**src/rtl/vga_fb_arbiter.sv**
```systemverilog
// vga_fb_arbiter: shares one single-port, synchronous-read framebuffer RAM
// (160x120, 8-bit pixels) between VGA scanout and a buffered host writer.
// Scanout owns fixed read slots. Each stored pixel is shown as a 4x4 block.
// Host writes queue in a small FIFO and drain into the RAM in every cycle
// that has no scanout read.
//
// Ports:
//   clock25     pixel clock, rising edge
//   reset       asynchronous, active-low
//   pixel_x/y   sync generator counters (0..799 / 0..524)
//   display_on  high inside the 640x480 active area
//   wr_valid/wr_addr/wr_data/wr_ready  host write handshake (linear address)
//   ram_en/ram_we/ram_addr/ram_wdata/ram_rdata  framebuffer RAM port
//   rgb         pixel to the DAC, 0 outside the active area
//   vblank      registered pixel_y >= 480
//   fifo_level  host FIFO occupancy
module vga_fb_arbiter #(
    parameter int unsigned FB_W        = 160,
    parameter int unsigned FB_H        = 120,
    parameter int unsigned FIFO_DEPTH  = 4,
    parameter int unsigned LINE_LAST   = 799,
    parameter int unsigned SCREEN_LAST = 524
) (
    input  logic        clock25,
    input  logic        reset,
    input  logic [9:0]  pixel_x,
    input  logic [9:0]  pixel_y,
    input  logic        display_on,
    input  logic        wr_valid,
    input  logic [14:0] wr_addr,
    input  logic [7:0]  wr_data,
    output logic        wr_ready,
    output logic        ram_en,
    output logic        ram_we,
    output logic [14:0] ram_addr,
    output logic [7:0]  ram_wdata,
    input  logic [7:0]  ram_rdata,
    output logic [7:0]  rgb,
    output logic        vblank,
    output logic [2:0]  fifo_level
);

    localparam int unsigned PtrW = $clog2(FIFO_DEPTH);

    localparam logic [9:0]  SlotLimit  = 10'(FB_W * 4 - 4);   // 636: last in-line slot is 633
    localparam logic [9:0]  PrefetchX  = 10'(LINE_LAST - 2);  // 797: fetch col 0 of next line
    localparam logic [9:0]  ActiveH    = 10'(FB_H * 4);       // 480
    localparam logic [9:0]  ScreenLast = 10'(SCREEN_LAST);
    localparam logic [14:0] FbSize     = 15'(FB_W * FB_H);    // 19200
    localparam logic [2:0]  Depth      = 3'(FIFO_DEPTH);

    // Scanout slot decode
    logic        slot;
    logic        next_line_slot;
    logic [7:0]  tgt_col;
    logic [9:0]  tgt_line;
    logic [14:0] row_ext;
    logic [14:0] rd_addr;
    logic        rd_en;

    always_comb begin
        next_line_slot = (pixel_x == PrefetchX);
        slot           = (pixel_x[1:0] == 2'b01) && ((pixel_x < SlotLimit) || next_line_slot);
        tgt_col        = next_line_slot ? 8'd0 : (pixel_x[9:2] + 8'd1);
        if (!next_line_slot) begin
            tgt_line = pixel_y;
        end else if (pixel_y == ScreenLast) begin
            tgt_line = 10'd0;
        end else begin
            tgt_line = pixel_y + 10'd1;
        end
        rd_en   = slot && (tgt_line < ActiveH);
        row_ext = {7'd0, tgt_line[9:2]};
        // row*160 as row*128 + row*32
        rd_addr = (row_ext << 7) + (row_ext << 5) + {7'd0, tgt_col};
    end

    // Host write FIFO
    logic [14:0]     addr_q [FIFO_DEPTH];
    logic [14:0]     addr_d [FIFO_DEPTH];
    logic [7:0]      data_q [FIFO_DEPTH];
    logic [7:0]      data_d [FIFO_DEPTH];
    logic [PtrW-1:0] wr_ptr_q, wr_ptr_d;
    logic [PtrW-1:0] rd_ptr_q, rd_ptr_d;
    logic [2:0]      count_q, count_d;
    logic            push;
    logic            pop;
    logic [14:0]     head_addr;
    logic [7:0]      head_data;
    logic            head_ok;

    always_comb begin
        wr_ready  = (count_q < Depth);
        push      = wr_valid && wr_ready;
        pop       = !rd_en && (count_q != 3'd0);
        head_addr = addr_q[rd_ptr_q];
        head_data = data_q[rd_ptr_q];
        head_ok   = (head_addr < FbSize);

        addr_d   = addr_q;
        data_d   = data_q;
        wr_ptr_d = wr_ptr_q;
        rd_ptr_d = rd_ptr_q;
        count_d  = count_q;
        if (push) begin
            addr_d[wr_ptr_q] = wr_addr;
            data_d[wr_ptr_q] = wr_data;
            wr_ptr_d         = wr_ptr_q + PtrW'(1);
        end
        if (pop) begin
            rd_ptr_d = rd_ptr_q + PtrW'(1);
        end
        case ({push, pop})
            2'b10:   count_d = count_q + 3'd1;
            2'b01:   count_d = count_q - 3'd1;
            default: count_d = count_q;
        endcase
    end

    // RAM port: scanout read wins; otherwise the popped head is written if in range.
    // Gated by reset so nothing reaches the RAM while held in reset.
    always_comb begin
        ram_en    = reset && (rd_en || (pop && head_ok));
        ram_we    = reset && !rd_en && pop && head_ok;
        ram_addr  = rd_en ? rd_addr : head_addr;
        ram_wdata = head_data;
    end

    // Pixel pipeline: read at x%4==1, data valid at x%4==2, shown from x%4==0.
    logic [7:0] prefetch_q, prefetch_d;
    logic [7:0] pixel_q, pixel_d;
    logic       vblank_q, vblank_d;

    always_comb begin
        prefetch_d = (pixel_x[1:0] == 2'b10) ? ram_rdata : prefetch_q;
        pixel_d    = (pixel_x[1:0] == 2'b11) ? prefetch_q : pixel_q;
        vblank_d   = (pixel_y >= ActiveH);
    end

    always_ff @(posedge clock25 or negedge reset) begin
        if (!reset) begin
            for (int i = 0; i < FIFO_DEPTH; i++) begin
                addr_q[i] <= '0;
                data_q[i] <= '0;
            end
            wr_ptr_q   <= '0;
            rd_ptr_q   <= '0;
            count_q    <= '0;
            prefetch_q <= '0;
            pixel_q    <= '0;
            vblank_q   <= 1'b0;
        end else begin
            addr_q     <= addr_d;
            data_q     <= data_d;
            wr_ptr_q   <= wr_ptr_d;
            rd_ptr_q   <= rd_ptr_d;
            count_q    <= count_d;
            prefetch_q <= prefetch_d;
            pixel_q    <= pixel_d;
            vblank_q   <= vblank_d;
        end
    end

    always_comb begin
        rgb        = display_on ? pixel_q : 8'h00;
        vblank     = vblank_q;
        fifo_level = count_q;
    end

endmodule

```
**config.mk**
```make
export PLATFORM = ihp-sg13g2
export DESIGN_NAME = vga_fb_arbiter
export DESIGN_NICKNAME = d
export VERILOG_FILES = /design/src/rtl/vga_fb_arbiter.sv
export SDC_FILE = /design/constraint.sdc
export NUM_CORES = 1
export LEC_CHECK = 0
export ABC_AREA = 0
export BUFFER_PORTS_ARGS = -buffer_cell sg13g2_buf_4
export CORE_ASPECT_RATIO = 0.75
export CORE_UTILIZATION = 58
export CTS_CLUSTER_DIAMETER = 80
export DETAILED_ROUTE_END_ITERATION = 7
export HOLD_SLACK_MARGIN = 0.06
export PLACE_DENSITY_LB_ADDON = 0.05
export RECOVER_POWER = 25
export SLEW_MARGIN = 10
export SYNTH_ARGS = -nofsm -noshare
export SYNTH_HDL_FRONTEND = slang
export SYNTH_SLANG_ARGS = --single-unit
```
**constraint.sdc**
```tcl
create_clock -name clock25 -period 3.3 [get_ports clock25]
set_input_delay 0.66 -clock clock25 [delete_from_list [all_inputs] [get_ports clock25]]
set_output_delay 0.66 -clock clock25 [all_outputs]
set_load 0.01 [all_outputs]
```
==> impl_metrics.yaml, run 1 <==
sta:
  setup_violations: 3
  tightest_slew_ns: 0.5219
  max_slew_margin_pct: 79.18
  fin_skew_ns: 0.006725
  slew_viol_final: 0
  fmaxAchievable_mhz: 298.0
  hold_ws_ns: 0.3144
  post-route-min-period_ns: 3.356
  fin_crit_sh_pct: 101.7
  final_hold_viol_count: 0
  rsz0062_at_grt: "true"
  drv_fanout: 1
  finalWorstSetupSlack_ns: -0.05611
yosys:
  syn_inst: 564
  yosys_warnings: 1
  ys_ff_latch: 116
  ys_types: 35
  syn_area_um2: 11710
  synthFlopType: "dfrbpq_1"
  synth_nets: 619
  synth.yosys.seq_area_share_pct: 48.54
  syn_avg_cell_area_um2: 20.76
critical_path:
  end_kind: "primary output"
  cp_max_fo: 5
  worstSetupStartpointType: "input port"
  critPathRequiredTime_ns: 2.64
  critPathMaxStageDelay_ns: 0.24
  cp_slowest_cell: "a221oi_1"
  crit_chain: "buf_8 -> or4_1 -> nor4_2 -> nand4_1 -> a22oi_1 -> xnor2_1 -> a221oi_1 -> nor3_2 -> o21ai_1 -> a21oi_1 -> o21ai_1 -> a21oi_2 -> nor3_2 -> buf_4"
  cp_data_arrival_time_ns: 2.70
  r2r_cells: 6
  worstSetupPathType: "in -> out"
run_status:
  outcome: "finished, violations left"
  failed_checks: "max-fanout violations, negative setup slack"
global_routing:
  grt_pass1_vias: 5406
  grt_start_max_net_pins: 17
  grt_antenna_before_repair: 0
  track_usage_pct: 9.875
  grt_pass1_wl_um: 36030
  grt_overflow_total: 0
place:
  port-buffer-count: 92
  dp_slack_ns: -0.02151
  routabilityCongestion: 0.5025
  dp_hpwl_um: 16710
  place_inst: 696
die:
  die_w_um: 199.1
  core_area_um2: 19800
  die_area_um2: 31460
  rows: 32
  die_y_um: 158.0
  ioPinCount: 93
  tap_cells: 0
  initial_core_util_pct: 59.14
pwr:
  power_density_nw_per_um2: 461.0
  ir_worst_vdd_mv: 16.95
  leakage_nw: 428.5
clock_tree:
  cts_htree_levels: 5
  clock-sinks: 116
  clk_latency_ns: 0.36
  cts_tree: "built"
  hold_buffers: 0
  cts_buffers: 49
  clk_path_buf_depth: 3
  cts.clk_slew.worst_paths_ns: 0.02
  clockRootBuffer: "buf_8"
min_path:
  hold_path_depth: 1
  hold_path_class: "reg -> reg"
route:
  routedWlPerCell_um: 29.47
  num_vias: 5046
  viasPerCell: 6.404
  drt_iter0_markers: 252
  remaining_drc_errors: 0
  dr.pass1.iters: 4
  antenna_left: 0
  wirelength_um: 23220
finish:
  syn2layout_area_growth_pct: 31.01
  drive_gt1_share_pct: 23.22
  fill_cells: 738
  finalNonFillerCells: 788
  final_common_cell: "dfrbpq_1"
  diodes: 0
  final_cell_mix: "dfrbpq_1 (116), mux2_1 (112), buf_1 (107)"
  final_nets: 833
  final_util_pct: 77.47
run:
  maxCapViolations: 0
## Yosys cell counts (8+ instances only)
cell,number,share of area (%)
nand3_1,14,1.1
mux2_1,112,17
a21o_1,9,0.98
inv_1,14,0.65
o21ai_1,23,1.8
nor3_1,8,0.62
nor2_1,29,1.8
a21oi_1,34,2.6
a221oi_1,9,1.1
buf_2,11,0.85
and2_1,16,1.2
mux4_1,23,7.5
xnor2_1,26,3.2
xor2_1,9,1.1
dfrbpq_1,116,49
nand2_1,23,1.4
buf_1,32,2.0
## what timing repair did
| action | 4_1_cts | 5_1_grt |
|---|---|---|
| setup endpoints to repair | 2 | 17 |
| pin swaps | 6 | 20 |
| resized for setup | 2 | 39 |
| setup buffers | 5 | 26 |
## final cells by class
cell class	count	area, um^2	area share [%]
sequential	116	5683	37.05
timing repair buffer	211	2408	15.70
clock buffer	49	1504	9.806
clock inverter	12	65.32	0.4258
inverter	14	76.20	0.4968
multi-input combinational	386	5603	36.53
## metal layers
layer,wire [um],global-route usage [%],vias up
Metal5,0,0,-
Metal4,557,0.2322,0
Metal3,10390,15.97,97
Metal2,12270,24.29,2362
Metal1,-,-,2587
## final timing paths
| path | slack (ns) | to | start |
|---|---|---|---|
| min in group asynchronous | 0.57 | addr_q[56]$_DFFE_PN0P_ | reset |
| max in group asynchronous | 1.59 | addr_q[32]$_DFFE_PN0P_ | reset |
| max | -0.06 | ram_addr[13] | pixel_y[0] |
| max reg2reg | 1.58 | addr_q[22]$_DFFE_PN0P_ | fifo_level[2]$_DFFE_PN0P_ |
| min | 0.31 | data_q[18]$_DFFE_PN0P_ | data_q[18]$_DFFE_PN0P_ |
| min reg2reg | 0.31 | data_q[18]$_DFFE_PN0P_ | data_q[18]$_DFFE_PN0P_ |
## state kept, by name, summed over array words and instances, names as in the netlist
signal and flops:
prefetch_q 8, rd_ptr_q 2, addr_q 60, fifo_level 3, vblank 1, pixel_q 8, data_q 32, wr_ptr_q 2
## worst max-delay path, delay by kind of cell
family                    cells  cell delay (ns)
AOI/OAI and AO/OA             6             0.97
xor gates and xnor gates      1             0.14
buffers and inverters         2             0.17
and+or+nand+nor               5             0.75
## per-stage QoR
step | setup TNS [ns] | area, um^2 | power, mW
floorplan | 0 | 11710 | 4.223
global placement | 0 | 13260 | 4.921
detailed placement | -0.02151 | 13260 | 4.978
CTS | 0 | 14880 | 7.021
global route | -1.269 | 15340 | 7.354
finish | -0.1096 | 15340 | 7.071
## power breakdown
| part | switching [mW] | internal, mW |
|---|---|---|
| Clock | 0.575 | 1.44 |
| Combinational | 0.766 | 1.25 |
| Sequential | 0.257 | 2.78 |
## cell families after synthesis
| kind of cell | count (synthesis) | synth area share (%) |
|---|---|---|
| mux | 135 | 24.84 |
| simple gates | 134 | 10.69 |
| flops | 116 | 48.54 |
| compound gates | 82 | 7.220 |
| buf+inv | 62 | 4.370 |
| xor+xnor | 35 | 4.339 |
Note: power is estimated with default switching activity, not from simulation.
==> inputs of run 2 (changes only) <==
Settings changed: REMOVE_ABC_BUFFERS set to 1.
==> run 2 against run 1 <==
The flow still finishes with violations (max-fanout violations, negative setup slack). Final cell count is 0.25% lower. First-iteration DRC count is 3.6% higher. Combinational power grew 5%. Flip-flop and latch count stayed put. Design area up 0.38%. Critical path depth is the same. Non-clock buffer count is 2 lower. Global-route usage barely moved. Largest cell class unchanged.
==> impl_metrics.yaml, run 2 (synthesis gave the netlist of run 1 again) <==
route:
  dr.pass1.iters: 5
  routedWlPerCell_um: 29.91
  wirelength_um: 23510
  route.metal3.wl_um: 10600
  wl_metal2_um: 12470
  num_vias: 5043
  wl_metal4_um: 434
  viasPerCell: 6.416
  remaining_drc_errors: 0
  antenna_left: 0
  drt_iter0_markers: 261
clock_tree:
  clockRootBuffer: "buf_8"
  clk_path_buf_depth: 3
  cts.clk_slew.worst_paths_ns: 0.02
  cts_htree_levels: 5
  cts_buffers: 49
  clock-sinks: 116
  cts_tree: "built"
  clk_latency_ns: 0.36
  hold_buffers: 0
sta:
  fin_crit_sh_pct: 103.8
  rsz0062_at_grt: "true"
  fin_skew_ns: 0.006821
  slew_viol_final: 0
  final_hold_viol_count: 0
  drv_fanout: 1
  setup_violations: 7
  fmaxAchievable_mhz: 291.8
  hold_ws_ns: 0.3080
  tightest_slew_ns: 0.7573
  max_slew_margin_pct: 69.80
  post-route-min-period_ns: 3.427
  finalWorstSetupSlack_ns: -0.1266
finish:
  fill_cells: 746
  largest_register: "addr_q"
  final_common_cell: "dfrbpq_1"
  final_nets: 831
  reg.largest.list: "addr_q x60, data_q x32"
  final_cell_mix: "dfrbpq_1 (116), mux2_1 (112), buf_1 (104)"
  diodes: 0
  syn2layout_area_growth_pct: 31.50
  largest_reg_flops: 60
  drive_gt1_share_pct: 24.17
  final_area_um2: 15400
global_routing:
  grt_overflow_total: 0
  grt_antenna_before_repair: 0
  grt_pass1_vias: 5277
  grt_start_max_net_pins: 17
  track_usage_pct: 9.897
  grt_pass1_wl_um: 36070
critical_path:
  critPathMaxStageDelay_ns: 0.23
  worstSetupStartpointType: "input port"
  cp_slowest_cell: "a221oi_1"
  crit_chain: "buf_16 -> or4_1 -> nor4_2 -> nand4_1 -> a22oi_1 -> xnor2_1 -> a221oi_1 -> nor3_2 -> o21ai_1 -> a221oi_1 -> o21ai_1 -> a21oi_2 -> nor3_2 -> buf_4"
  critPathRequiredTime_ns: 2.64
  worstSetupPathType: "in -> out"
  end_kind: "primary output"
  cp_max_fo: 4
  cp_data_arrival_time_ns: 2.77
pwr:
  pwr-share-seq_pct: 42.2
  p_sw_share_pct: 22.40
  leakage_nw: 427.6
  p_sw_mw: 1.603
  power_density_nw_per_um2: 464.8
  ir_worst_vdd_mv: 6.543
  clockPowerShare_pct: 28.1
  p_int_mw: 5.553
  comb_power_share_pct: 29.8
run_status:
  failed_checks: "max-fanout violations, negative setup slack"
  outcome: "finished, violations left"
place:
  port-buffer-count: 92
  postPlaceCellArea_um2: 13250
  routabilityCongestion: 0.4776
  dp_hpwl_um: 16640
die:
  core_area_um2: 19800
  initial_core_util_pct: 59.14
  ioPinCount: 93
  die_w_um: 199.1
  die_y_um: 158.0
  die_area_um2: 31460
  tap_cells: 0
  rows: 32
run:
  maxCapViolations: 0
min_path:
  hold_path_class: "reg -> reg"
## run 2: cell count changes in the layout (fill, tap and decap cells not counted), moves of 3 or more
cell	previous run	this run
nor2_2	6	11
buf_1	107	104
a21oi_2	10	13
a21oi_1	26	23
nor2_1	25	20
buf_4	85	81
## run 2: area by class of cell
class / instances / area (um^2) / area share (%)
multi-input cells: 386 / 5630 / 36.57
flip-flops and latches: 116 / 5683 / 36.91
clock buffers: 49 / 1504 / 9.769
inverters: 14 / 76.20 / 0.4949
repair buffers: 209 / 2439 / 15.84
clock inverters: 12 / 65.32 / 0.4242
## run 2: timing repair
action,in CTS,in global routing
gates resized for setup,4,47
pin swaps,10,34
setup buffers,14,23
setup endpoints to repair,1,17
## run 2: routing by layer
metal	vias up	GRT usage [%]	share of wire [%]
Metal3	96	15.96	45
Metal1	2583	-	-
Metal2	2362	24.64	53
Metal4	2	0	1.8
Metal5	-	0	0.034
## run 2: worst max-delay path: cells and delay by family
family / cells / cell delay (ns)
simple gates: 5 / 0.81
compound gates: 6 / 0.94
buf+inv: 2 / 0.18
xor+xnor: 1 / 0.16
## run 2: worst paths after layout
path                                      startpoint                 endpoint  slack (ns)  depth (start not counted)
setup / recovery                          pixel_y[0]             ram_addr[13]       -0.13                         14
hold / removal               wr_ptr_q[1]$_DFFE_PN0P_  wr_ptr_q[1]$_DFFE_PN0P_        0.31                          1
setup reg to reg           fifo_level[2]$_DFFE_PN0P_   data_q[15]$_DFFE_PN0P_        1.48                          5
hold reg to reg              wr_ptr_q[1]$_DFFE_PN0P_  wr_ptr_q[1]$_DFFE_PN0P_        0.31                          1
max in group asynchronous                      reset    addr_q[4]$_DFFE_PN0P_        1.64                          5
min in group asynchronous                      reset         vblank$_DFF_PN0_        0.58                          1
## run 2: power groups by stage
stage / Sequential (mW) / Combinational (mW) / Clock [mW]
floorplan: 3.01 / 1.24 / 0
global placement: 3.00 / 1.93 / 0
detailed placement: 3.03 / 1.95 / 0
CTS: 3.02 / 1.99 / 2.02
global route: 3.07 / 2.29 / 2.09
finish: 3.02 / 2.13 / 2.01
## run 2: through the flow
| step | instances | TNS (ns) | power (mW) | setup slack (ns) | util (%) |
|---|---|---|---|---|---|
| floorplan | 516 | -18.06 | 4.241 | -1.123 | - |
| global placement | 690 | 0 | 4.929 | 0.02527 | 66.92 |
| detailed placement | 690 | -0.03461 | 4.981 | -0.03461 | 66.92 |
| CTS | 765 | -0.001170 | 7.026 | -0.001170 | 75.49 |
| global route | 786 | -2.169 | 7.457 | -0.2220 | 77.77 |
| finish | 786 | -0.3444 | 7.157 | -0.1266 | 77.77 |
==> inputs of run 3 (changes only) <==
Settings changed: CORE_UTILIZATION 58 to 40, MAX_ROUTING_LAYER set to Metal4, SLEW_MARGIN 10 to not set.
==> run 3 against run 2 <==
The run still ends with max-fanout violations, negative setup slack unresolved. Clock power about the same. Global-route usage rose by 0.50 points. Sequential share of layout area increased by 0.13 points. Non-clock buffer count rose by 8. Flip-flop and latch count did not move. Final cell count rose by 1.0%. Die area is 35% higher. Largest power group unchanged.
==> impl_metrics.yaml, run 3 (synthesis gave the netlist of run 1 again) <==
run_status:
  outcome: "finished, violations left"
  failed_checks: "max-fanout violations, negative setup slack"
critical_path:
  r2r_cells: 5
  cp_data_arrival_time_ns: 2.69
  critPathMaxStageDelay_ns: 0.22
  r2r_start: "fifo_level[2]$_DFFE_PN0P_"
  cp_top_family: "simple AND/OR/NAND/NOR gates"
  startpoint: "pixel_x[0]"
  critPathRequiredTime_ns: 2.64
  r2r_slack_ns: 1.44
  end_kind: "primary output"
  crit_buf_inv: 5
  cp_max_fo: 4
  worstSetupStartpointType: "input port"
  crit_chain: "buf_16 -> nor2b_2 -> nand4_1 -> buf_1 -> buf_1 -> nor4_2 -> buf_1 -> or2_1 -> o21ai_1 -> xnor2_1 -> nor3_2 -> o21ai_1 -> a221oi_1 -> o21ai_1 -> and3_1 -> nor3_2 -> buf_4"
  worstSetupPathType: "in -> out"
  cp_slowest_cell: "nor4_2"
  reg2reg_to: "data_q[31]$_DFFE_PN0P_"
pwr:
  comb_power_share_pct: 29.5
  p_sw_mw: 1.588
  pwr-share-seq_pct: 42.2
  p_sw_share_pct: 22.34
  p_int_mw: 5.517
  ir_worst_vdd_mv: 5.489
  power_density_nw_per_um2: 463.1
  leakage_nw: 943.4
  clockPowerShare_pct: 28.3
finish:
  syn2layout_area_growth_pct: 31.06
  largest_register: "addr_q"
  fill_cells: 1501
  largest_reg_flops: 60
  final_util_pct: 54.15
  final_cell_mix: "dfrbpq_1 (116), buf_1 (113), mux2_1 (112)"
  diodes: 0
  final_common_cell: "dfrbpq_1"
  reg.largest.list: "addr_q x60, data_q x32"
  finalNonFillerCells: 794
  final_area_um2: 15340
  drive_gt1_share_pct: 22.67
  final_nets: 839
min_path:
  hold_path_depth: 1
  min-delay-start: "wr_ptr_q[1]$_DFFE_PN0P_"
  whs_endpoint: "wr_ptr_q[1]$_DFFE_PN0P_"
  hold_path_class: "reg -> reg"
sta:
  max_slew_margin_pct: 67.25
  drv_fanout: 1
  tightest_slew_ns: 0.8212
  finalWorstSetupSlack_ns: -0.05261
  slew_viol_final: 0
  post-route-min-period_ns: 3.353
  fin_crit_sh_pct: 101.6
  fmaxAchievable_mhz: 298.3
  setup_violations: 9
  rsz0062_at_grt: "true"
  fin_skew_ns: 0.007830
  hold_ws_ns: 0.3082
  final_hold_viol_count: 0
  final.setup.tns_ns: -0.1972
global_routing:
  gr-usage-metal2_pct: 16.76
  use_metal3_pct: 13.50
  grt_overflow_total: 0
  grt_pass1_vias: 5537
  use_metal4_pct: 0
  busiest_layer: "Metal2"
  track_usage_pct: 10.39
  grt_antenna_before_repair: 0
  grt_start_max_net_pins: 17
  grt_pass1_wl_um: 37200
die:
  die_area_um2: 42600
  ioPinCount: 93
  die_w_um: 232.6
  die_y_um: 183.2
  core_area_um2: 28340
  initial_core_util_pct: 41.32
  rows: 38
  tap_cells: 0
clock_tree:
  clk_latency_ns: 0.36
  clockRootBuffer: "buf_8"
  clk_path_buf_depth: 3
  clock-sinks: 116
  hold_buffers: 0
  cts_buffers: 49
  cts_tree: "built"
  cts.clk_slew.worst_paths_ns: 0.02
  cts_htree_levels: 5
route:
  wirelength_um: 23820
  route.metal3.wl_um: 11720
  antenna_left: 0
  viasPerCell: 6.244
  wl_metal4_um: 115
  dr.pass1.iters: 4
  routedWlPerCell_um: 30.00
  remaining_drc_errors: 0
  num_vias: 4958
  drt_iter0_markers: 194
  wl_metal2_um: 11990
place:
  dp_hpwl_um: 17750
  port-buffer-count: 92
  routabilityCongestion: 0.5950
  postPlaceCellArea_um2: 13430
  place_inst: 715
run:
  maxCapViolations: 0
run 3: cell types whose count changed in the layout (fill, tap and decap cells not counted), sizes merged:
cell / before / now
buf: 258 / 266
run 3: per-stage QoR:
stage | worst slack, ns | power (mW)
finish | -0.05261 | 7.106
global route | -0.2084 | 7.427
CTS | 0.0002101 | 7.064
detailed placement | -0.05501 | 5.023
global placement | 0.001903 | 5.003
floorplan | -1.123 | 4.241
run 3: power groups by stage:
stage / combinational (mW) / sequential [mW] / clock, mW
after global placement: 2.01 / 3.00 / 0
after detailed placement: 2.01 / 3.01 / 0
after global routing: 2.26 / 3.05 / 2.11
after CTS: 2.02 / 3.00 / 2.04
after floorplan: 1.24 / 3.01 / 0
final: 2.09 / 3.00 / 2.01
run 3: cell type report:
class | count | area (um^2) | area share, %
clock buffers | 49 | 1504 | 9.803
clock inverters | 12 | 65.32 | 0.4257
inverters | 14 | 76.20 | 0.4966
multi-input cells | 386 | 5587 | 36.41
flip-flops and latches | 116 | 5683 | 37.03
repair buffers | 217 | 2429 | 15.83
run 3: how the worst max path moves through the flow:
stage | to | slack, ns | cells after the start
floorplan | ram_en | -1.12 | 12
global placement | ram_addr[13] | 0.002 | 16
detailed placement | ram_addr[13] | -0.06 | 16
CTS | ram_addr[13] | 0.0002 | 16
global route | ram_addr[13] | -0.21 | 17
finish | ram_addr[13] | -0.05 | 17
run 3: layer usage:
metal	vias to the layer above	part of all wire, %
Metal1	2594	-
Metal2	2327	50
Metal4	0	0.48
Metal3	37	49
Metal5	-	0
run 3: what timing repair did:
item	in CTS	in global routing
endpoints found under the setup margin	3	16
gates resized for setup	0	30
setup buffers	3	15
pin swaps	7	25
run 3: worst register-to-register path: stages, from the launching register on:
cell,delay (ns)
dfrbpq_1,0.22
inv_1,0.11
nand2_1,0.20
nor3_1,0.68
buf_2,0.34
mux2_1,0.20
